**src/rtl/alu_divider_pkg.sv**
```systemverilog
// Shared types and default widths for the iterative restoring divider.
package alu_div_pkg;

    // Controller states: waiting, stepping through dividend bits, result held.
    typedef enum logic [1:0] {
        IDLE = 2'd0,
        RUN  = 2'd1,
        DONE = 2'd2
    } state_t;

    localparam int DIVIDEND_W_DEF = 8;
    localparam int DIVISOR_W_DEF  = 4;
    localparam int CNT_W_DEF      = $clog2(DIVIDEND_W_DEF);

endpackage

```
**src/rtl/alu_divider_div_step.sv**
```systemverilog
// One combinational restoring-division step: shift in a dividend bit,
// subtract the divisor if it fits, report the quotient bit.
module div_step #(
    parameter int DIVISOR_W = 4
) (
    input  logic [DIVISOR_W-1:0] rem_i,
    input  logic                 bit_i,
    input  logic [DIVISOR_W-1:0] divisor_i,
    output logic [DIVISOR_W-1:0] rem_o,
    output logic                 q_o
);

    // The stored remainder is always below the divisor, so it fits in
    // DIVISOR_W bits; only the shifted value needs the extra bit.
    logic [DIVISOR_W:0] shifted;

    // Compare and conditionally subtract at DIVISOR_W+1 bits, unsigned.
    // The true difference is below the divisor, so its low bits are exact.
    always_comb begin
        shifted = {rem_i, bit_i};
        q_o     = (shifted >= {1'b0, divisor_i});
        rem_o   = q_o ? (shifted[DIVISOR_W-1:0] - divisor_i) : shifted[DIVISOR_W-1:0];
    end

endmodule

```
**src/rtl/alu_divider.sv**
```systemverilog
// Iterative restoring divider with Start/Busy/Done handshake.
// Handshake: Start is sampled on each rising Clock edge and accepted only in
// IDLE or DONE; operands are captured on that edge. Busy is high in RUN, Done
// is high in DONE while Quotient/Remainder/DivByZero are valid and held until
// the next accepted Start. Start during RUN is ignored.
module alu_divider
    import alu_div_pkg::*;
#(
    parameter int DIVIDEND_W = DIVIDEND_W_DEF,
    parameter int DIVISOR_W  = DIVISOR_W_DEF
) (
    input  logic                  Clock,
    input  logic                  Reset_b,
    input  logic                  Start,
    input  logic [DIVIDEND_W-1:0] Dividend,
    input  logic [DIVISOR_W-1:0]  Divisor,
    output logic                  Busy,
    output logic                  Done,
    output logic [DIVIDEND_W-1:0] Quotient,
    output logic [DIVISOR_W-1:0]  Remainder,
    output logic                  DivByZero,
    output state_t                State
);

    localparam int CNT_W = (DIVIDEND_W > 1) ? $clog2(DIVIDEND_W) : 1;

    state_t                state_q, state_d;
    logic [CNT_W-1:0]      cnt_q;
    logic [DIVIDEND_W-1:0] dvd_q;
    logic [DIVISOR_W-1:0]  dvs_q;
    logic [DIVISOR_W-1:0]  rem_q;
    logic [DIVIDEND_W-1:0] acc_q;
    logic [DIVIDEND_W-1:0] quo_q;
    logic [DIVISOR_W-1:0]  rmd_q;
    logic                  dbz_q;

    logic                  accept;
    logic [DIVISOR_W-1:0]  step_rem;
    logic                  step_q;

    assign accept = Start && (state_q != RUN);

    div_step #(.DIVISOR_W(DIVISOR_W)) u_step (
        .rem_i     (rem_q),
        .bit_i     (dvd_q[cnt_q]),
        .divisor_i (dvs_q),
        .rem_o     (step_rem),
        .q_o       (step_q)
    );

    // State register; reset drops straight to IDLE without a clock edge.
    always_ff @(posedge Clock or posedge Reset_b) begin
        if (Reset_b) state_q <= IDLE;
        else         state_q <= state_d;
    end

    // Next state: zero divisor skips RUN and lands in DONE on the accepting edge.
    always_comb begin
        state_d = state_q;
        case (state_q)
            IDLE, DONE: if (accept) state_d = (Divisor == '0) ? DONE : RUN;
            RUN:        if (cnt_q == '0) state_d = DONE;
            default:    state_d = IDLE;
        endcase
    end

    // Handshake outputs decoded from state; Busy and Done are exclusive.
    always_comb begin
        Busy  = (state_q == RUN);
        Done  = (state_q == DONE);
        State = state_q;
    end

    // Datapath: operand capture, one quotient bit per RUN edge (MSB first),
    // results loaded only on the final step so old results stay visible.
    always_ff @(posedge Clock or posedge Reset_b) begin
        if (Reset_b) begin
            cnt_q <= '0;
            dvd_q <= '0;
            dvs_q <= '0;
            rem_q <= '0;
            acc_q <= '0;
            quo_q <= '0;
            rmd_q <= '0;
            dbz_q <= 1'b0;
        end else if (accept) begin
            if (Divisor == '0) begin
                quo_q <= '1;
                rmd_q <= Dividend[DIVISOR_W-1:0];
                dbz_q <= 1'b1;
            end else begin
                dvd_q <= Dividend;
                dvs_q <= Divisor;
                rem_q <= '0;
                acc_q <= '0;
                cnt_q <= CNT_W'(DIVIDEND_W - 1);
                dbz_q <= 1'b0;
            end
        end else if (state_q == RUN) begin
            rem_q <= step_rem;
            acc_q <= {acc_q[DIVIDEND_W-2:0], step_q};
            if (cnt_q == '0) begin
                quo_q <= {acc_q[DIVIDEND_W-2:0], step_q};
                rmd_q <= step_rem;
            end else begin
                cnt_q <= cnt_q - 1'b1;
            end
        end
    end

    assign Quotient  = quo_q;
    assign Remainder = rmd_q;
    assign DivByZero = dbz_q;

endmodule

```
**config.mk**
```make
export PLATFORM = asap7
export DESIGN_NAME = alu_divider
export DESIGN_NICKNAME = d
export VERILOG_FILES = /design/src/rtl/alu_divider_pkg.sv /design/src/rtl/alu_divider_div_step.sv /design/src/rtl/alu_divider.sv
export SDC_FILE = /design/constraint.sdc
export NUM_CORES = 1
export LEC_CHECK = 0
export BUFFER_PORTS_ARGS = -buffer_cell BUFx2_ASAP7_75t_R
export CAP_MARGIN = 20
export CELL_PAD_IN_SITES_DETAIL_PLACEMENT = 0
export CELL_PAD_IN_SITES_GLOBAL_PLACEMENT = 2
export CORE_MARGIN = 0.75
export CORE_UTILIZATION = 36
export CORNER = TC
export DETAILED_ROUTE_END_ITERATION = 16
export PLACE_DENSITY = 0.83
export SYNTH_ARGS = -nofsm -noshare
export SYNTH_HDL_FRONTEND = slang
export SYNTH_SLANG_ARGS = --single-unit
export TNS_END_PERCENT = 1
```
**constraint.sdc**
```tcl
# times in ps, capacitances in fF
create_clock -name Clock -period 330 [get_ports Clock]
set_input_delay 33 -clock Clock [delete_from_list [all_inputs] [get_ports Clock]]
set_output_delay 33 -clock Clock [all_outputs]
set_load 1 [all_outputs]
```
==> flow_metrics.tcl, run 1 <==
set metrics [dict create \
    seqPwrFrac_pct 33.3 \
    finalMaxSlewViolations 0 \
    track_usage_pct 6.20 \
    hold_class "input port to flip-flop" \
    synth_comb_area_leader "compound AO/OA/AOI/OAI gates" \
    yosysUniqueCellTypes 38 \
    arrival_ps 376 \
    crit_path_end_kind "flip-flop" \
    syn2layout_area_growth_pct 25.9 \
    vias 2187 \
    synth_adder_area_share_pct 0.640 \
    status "finished with violations" \
    die_w_um 10.9 \
    tightest_slew_ps 137 \
    start_util_pct 37.0 \
    crit_type "flip-flop to flip-flop" \
    tns_ps -18.5 \
    grt_overflow_total 0 \
    fin_util_pct 46.6 \
    grt_pass1_vias 2109 \
    grt_pass1_wl_um 963 \
    gp_congestion 0.546 \
    finalNonFillerCells 379 \
    ant_nets 0 \
    cellPowerDensity_mw_per_mm2 22600 \
    critical_path.max_stage_delay_ps 77 \
    fp.dieH_um 10.9 \
    cp_common_cell "OA211x2" \
    peakVddDrop_mv 4.99 \
    cts_sinks 41 \
    min_period_ps 338 \
    skew_ps 5.88 \
    power_frac_clock_pct 8.2 \
    synth-seq-cells 41 \
    io_pins 32 \
    power_leakage_nw 26.1 \
    finalHoldViolations 0 \
    drt_iter0_drc 35 \
    synth_area_um2 31.9 \
    holdWs_ps 10.8 \
    hold_depth 3 \
    synth_compound_area_share_pct 25.2 \
    crit_chain "AND2x4 -> OA211x2 -> AO21x2 -> OR3x1 -> INVx1 -> FAx1 -> XOR2x2 -> OA211x2 -> OA21x2" \
    preCtsSetupSlack_ps -0.607 \
    setup_violations 4 \
    yosys_warnings 1 \
    core-area_um2 86.3 \
    drcViolationCount 0 \
    synth_cells 213 \
    std_cell_rows 34 \
    synthArstFlopShare_pct 100 \
    ys_seq_area_share_pct 48.7 \
    cp.required_ps 368 \
    viasPerCell 5.77 \
    rsz0062_at_grt "yes" \
    wl_um 572 \
    crit_fanout 3 \
    synthSimpleGateAreaFrac_pct 15.6 \
    antenna_cells 0 \
    cp_slowest_cell "DFFASRHQNx1" \
    clkTransAtPathRegs_ps 37 \
    numCtsBuffers 5 \
    power.internal_mw 0.552 \
    nNetsFinal 327 \
    dieArea_um2 119 \
    p_sw_share_pct 39.3 \
    synth_area_per_cell_um2 0.150 \
    violations "negative setup slack" \
    rrSetupSlack_ps -8 \
    place_inst 357 \
    crit_path_start_kind "flip-flop" \
    final.period_utilization_pct 102 \
    cts_max_level 2 \
    drtPass1Iterations 2 \
    drive_above_1_share_pct 37.3 \
    clkLatencyLatePin_ps 55 \
    comb_power_share_pct 58.5 \
    port_buffers 31 \
    clock_path_buffers 2 \
    grt_max_degree 42 \
    ys.flop_type "DFFASRHQNx1" \
    rr_worst_depth 9 \
    cts_tree "done" \
    switchingPower_mw 0.357 \
    wl_per_cell_um 1.51 \
    relSlewSlack_pct 57.2 \
    setup_slack_ps -7.92 \
    synth_xor_area_share_pct 2.01 \
    clk_root_buffer_cell "BUFx2" \
    maxCapViolCount 0 \
    dp_hpwl_um 433 \
    max_freq_mhz 2960 \
]
[state kept, by name, summed over array words and instances (netlist names)]
register / count
acc_q: 7
dvd_q: 8
dvs_q: 4
DivByZero: 1
Remainder: 4
State: 2
Quotient: 8
rem_q: 4
cnt_q: 3
[Yosys cell counts (2+ instances only)]
cell type / count / area (µm²)
AO32x1: 3 / 0.350
AND2x4: 2 / 0.292
OAI21x1: 9 / 1.05
INVx1: 33 / 1.44
XNOR2x2: 2 / 0.321
OA211x2: 4 / 0.467
OR2x2: 8 / 0.700
NOR2x1: 8 / 0.700
AND4x1: 2 / 0.204
BUFx2: 7 / 0.510
AO21x2: 2 / 0.204
NAND2x1: 10 / 0.875
AOI21x1: 4 / 0.467
OR3x1: 12 / 1.05
AND3x1: 3 / 0.262
AO21x1: 10 / 0.875
AOI22x1: 9 / 1.31
OA21x2: 19 / 1.94
AND2x2: 4 / 0.350
OAI22x1: 2 / 0.292
AOI221x1: 2 / 0.408
XOR2x2: 2 / 0.321
DFFASRHQNx1: 41 / 15.5
[cell usage in the layout (no fill, tap or decap), types with 4 or more instances in the layout]
cell type / synthesis / routed
BUFx2: 7 / 48
DFFASRHQNx1: 41 / 41
TIEHIx1: 1 / 41
INVx1: 33 / 33
OA21x2: 19 / 19
BUFx3: 0 / 17
OR3x1: 12 / 12
NAND2x1: 10 / 10
AO21x1: 10 / 10
AOI22x1: 9 / 9
OAI21x1: 9 / 9
NOR2x1: 8 / 8
OR2x2: 8 / 8
AND2x2: 4 / 4
OA211x2: 4 / 4
AOI21x1: 4 / 4
[cell type report]
| class | count | area, µm² |
|---|---|---|
| timing repair buffer | 61 | 4.77 |
| tap | 68 | 1.98 |
| multi-input combinational | 126 | 13.9 |
| clock buffer | 6 | 0.539 |
| fill | 511 | 46.1 |
| inverter | 35 | 1.57 |
| tie | 41 | 1.79 |
| clock inverter | 1 | 0.0875 |
| sequential | 41 | 15.5 |
[repair_timing]
item	4_1_cts	5_1_grt
pin swaps	1	0
hold endpoints to repair	12	0
hold buffers	12	0
endpoints found under the setup margin	4	4
setup buffers	0	3
gates resized for setup	0	0
[worst paths after layout]
check | end | startpoint
max | Remainder[2] | cnt_q[1]
min | dvd_q[4] | Dividend[4]
max reg2reg | Remainder[2] | cnt_q[1]
min reg2reg | Quotient[7] | acc_q[6]
max in group asynchronous | rem_q[0] | Reset_b
min in group asynchronous | Quotient[5] | Reset_b
[routing by layer]
metal / track usage [%] / wire length [µm]
M2: 13.4 / 231
M5: 1.60 / 14
M6: 0 / 0
M7: 0 / 0
M4: 1.94 / 31
M3: 13.2 / 294
[power groups by stage]
| stage | Combinational [mW] | Clock, mW | Sequential [mW] |
|---|---|---|---|
| finish | 0.532 | 0.0743 | 0.303 |
| global route | 0.562 | 0.0796 | 0.308 |
| CTS | 0.528 | 0.0757 | 0.304 |
| detailed placement | 0.524 | 0 | 0.310 |
| global placement | 0.521 | 0 | 0.309 |
| floorplan | 0.420 | 0 | 0.308 |
[worst max-delay path, delay by kind of cell (launching register included)]
kind / cells / cell delay (ps)
compound gates: 4 / 110
xor+xnor: 1 / 37
fa+ha+maj: 1 / 21
buf+inv: 1 / 15
flops: 1 / 77
simple gates: 2 / 61
[stage by stage]
step | power [mW] | instance area [µm²]
4_1_cts | 0.908 | 39.9
2_1_floorplan | 0.729 | 33.7
3_5_place_dp | 0.834 | 38.4
3_3_place_gp | 0.831 | 38.4
6_report | 0.909 | 40.2
5_1_grt | 0.950 | 40.2
[logic make-up (layout without fill, tap and decap cells)]
| kind of cell | after synthesis | after routing |
|---|---|---|
| AOI/OAI and AO/OA | 68 | 68 |
| and+or+nand+nor | 53 | 53 |
| buffers and inverters | 45 | 103 |
| DFF | 41 | 41 |
| xor gates and xnor gates | 4 | 4 |
| adders and majority gates | 1 | 1 |
| other | 1 | 41 |
(Power assumes the default switching activity.)
==> run 2, diff against run 1 <==
PLACE_DENSITY = 0.77   (was 0.83)
==> run 2 against run 1 <==
The flow still finishes with violations (negative setup slack); design area about the same; sequential power about the same; clock power increased by 3.2%; register-to-register slack got worse by 2 ps; worst setup slack got worse by 2.5 ps; sequential cell count unchanged; die area unchanged; non-clock buffer count decreased by 2; first-iteration DRC count increased by 14%; critical path type unchanged.
==> flow_metrics.tcl, run 2 (synthesis results as in run 1) <==
set metrics [dict create \
    status "finished with violations" \
    violations "negative setup slack" \
    peakVddDrop_mv 5.61 \
    final_area_um2 40.1 \
    relSlewSlack_pct 54.3 \
    clock_path_buffers 2 \
    die_w_um 10.9 \
    io_pins 32 \
    drtPass1Iterations 4 \
    final.period_utilization_pct 103 \
    place_inst 356 \
    switchingPower_mw 0.359 \
    gp_congestion 0.528 \
    grt_pass1_vias 2122 \
    crit_type "flip-flop to flip-flop" \
    track_usage_pct 6.44 \
    grt_pass1_wl_um 993 \
    antenna_cells 0 \
    seqPwrFrac_pct 33.2 \
    setup_violations 4 \
    clkTransAtPathRegs_ps 37 \
    maxCapViolCount 0 \
    dp_hpwl_um 444 \
    finalNonFillerCells 377 \
    arrival_ps 379 \
    start_util_pct 37.0 \
    power_frac_clock_pct 8.4 \
    fp.dieH_um 10.9 \
    power.internal_mw 0.554 \
    p_sw_share_pct 39.3 \
    hold_class "input port to flip-flop" \
    cts_sinks 41 \
    tns_ps -28.5 \
    viasPerCell 5.91 \
    crit_fanout 4 \
    m3_length_um 298 \
    wl_m2_um 240 \
    grt_overflow_total 0 \
    grt_max_degree 42 \
    clk_root_buffer_cell "BUFx2" \
    comb_power_share_pct 58.4 \
    max_freq_mhz 2940 \
    wl_per_cell_um 1.58 \
    postPlaceCellArea_um2 38.4 \
    skew_ps 5.10 \
    final_common_cell "BUFx2" \
    rsz0062_at_grt "yes" \
    cts_max_level 2 \
    dieArea_um2 119 \
    setup_slack_ps -10.4 \
    crit_path_start_kind "flip-flop" \
    nNetsFinal 325 \
    syn2layout_area_growth_pct 25.8 \
    route.m4.wl_um 41 \
    drive_above_1_share_pct 37.2 \
    numCtsBuffers 5 \
    vias 2229 \
    min_period_ps 340 \
    port_buffers 31 \
    core-area_um2 86.3 \
    wl_um 595 \
    power_leakage_nw 26.2 \
    clkLatencyLatePin_ps 54 \
    cts_tree "done" \
    crit_path_end_kind "flip-flop" \
    final_cell_mix "48 x BUFx2, 41 x DFFASRHQNx1, 41 x TIEHIx1" \
    finalHoldViolations 0 \
    fin_util_pct 46.5 \
    ant_nets 0 \
    cp.required_ps 369 \
    finalMaxSlewViolations 0 \
    cellPowerDensity_mw_per_mm2 22800 \
    drt_iter0_drc 40 \
    tightest_slew_ps 146 \
    std_cell_rows 34 \
    drcViolationCount 0 \
]
==> run 2: changes by cell type in the layout (fill, tap and decap cells not counted) <==
| cell | delta |
|---|---|
| INVx3 | +1 |
| INVx2 | +1 |
| INVx1 | -1 |
| BUFx6f | +2 |
| BUFx3 | -4 |
| BUFx10 | +1 |
| INVx4 | -1 |
| BUFx8 | -1 |
==> run 2: final timing paths <==
| check | from | to | slack [ps] | depth (start not counted) |
|---|---|---|---|---|
| setup reg to reg | cnt_q[2] | Remainder[2] | -10 | 9 |
| max in group asynchronous | Reset_b | dvs_q[2] | 283 | 3 |
| hold reg to reg | acc_q[5] | acc_q[6] | 55 | 1 |
| hold / removal | Dividend[7] | dvd_q[7] | 11 | 3 |
| setup / recovery | cnt_q[2] | Remainder[2] | -10 | 9 |
| min in group asynchronous | Reset_b | Quotient[5] | 13 | 3 |
==> run 2: cell type report <==
cell class / instances / area, µm²
clock buffer: 6 / 0.569
sequential: 41 / 15.5
timing repair buffer: 59 / 4.71
clock inverter: 1 / 0.0729
tie: 41 / 1.79
tap: 68 / 1.98
inverter: 35 / 1.59
fill: 474 / 46.1
multi-input combinational: 126 / 13.9
==> run 2: metal layers <==
metal | part of all wire, % | vias up | global-route usage (%)
M2 | 40 | 1243 | 14.2
M6 | 0 | 0 | 0
M1 | - | 860 | -
M5 | 2.5 | 0 | 1.57
M7 | 0 | - | 0
M3 | 50 | 105 | 13.5
M4 | 6.9 | 21 | 2.01
==> run 2: through the flow <==
step	hold WS, ps	power [mW]	setup WS (ps)
6_report	10.9	0.913	-10.4
4_1_cts	9.62	0.910	-11.8
3_5_place_dp	58.1	0.831	-5.39
3_3_place_gp	56.8	0.828	-0.793
2_1_floorplan	43.1	0.729	-18.3
5_1_grt	5.94	0.955	-19.7
==> run 2: power groups by stage <==
stage	registers, mW	logic, mW	clock network [mW]
6_report	0.303	0.534	0.0767
5_1_grt	0.309	0.564	0.0820
4_1_cts	0.304	0.527	0.0781
3_5_place_dp	0.310	0.521	0
3_3_place_gp	0.310	0.518	0
2_1_floorplan	0.308	0.420	0
==> run 2: worst max-delay path, cell delays in order (launching register included) <==
cell and delay [ps]:
DFFASRHQNx1 80, AND2x4 30, OA211x2 34, AO21x2 27, OR3x1 36, INVx2 13, FAx1 21, XOR2x2 38
OA211x2 26, OA21x2 21
==> run 2: what timing repair did <==
action,4_1_cts,5_1_grt
pin swaps,1,8
setup endpoints to repair,4,4
hold buffers,12,0
setup buffers,1,1
endpoints found under the hold margin,12,0
resized for setup,0,2
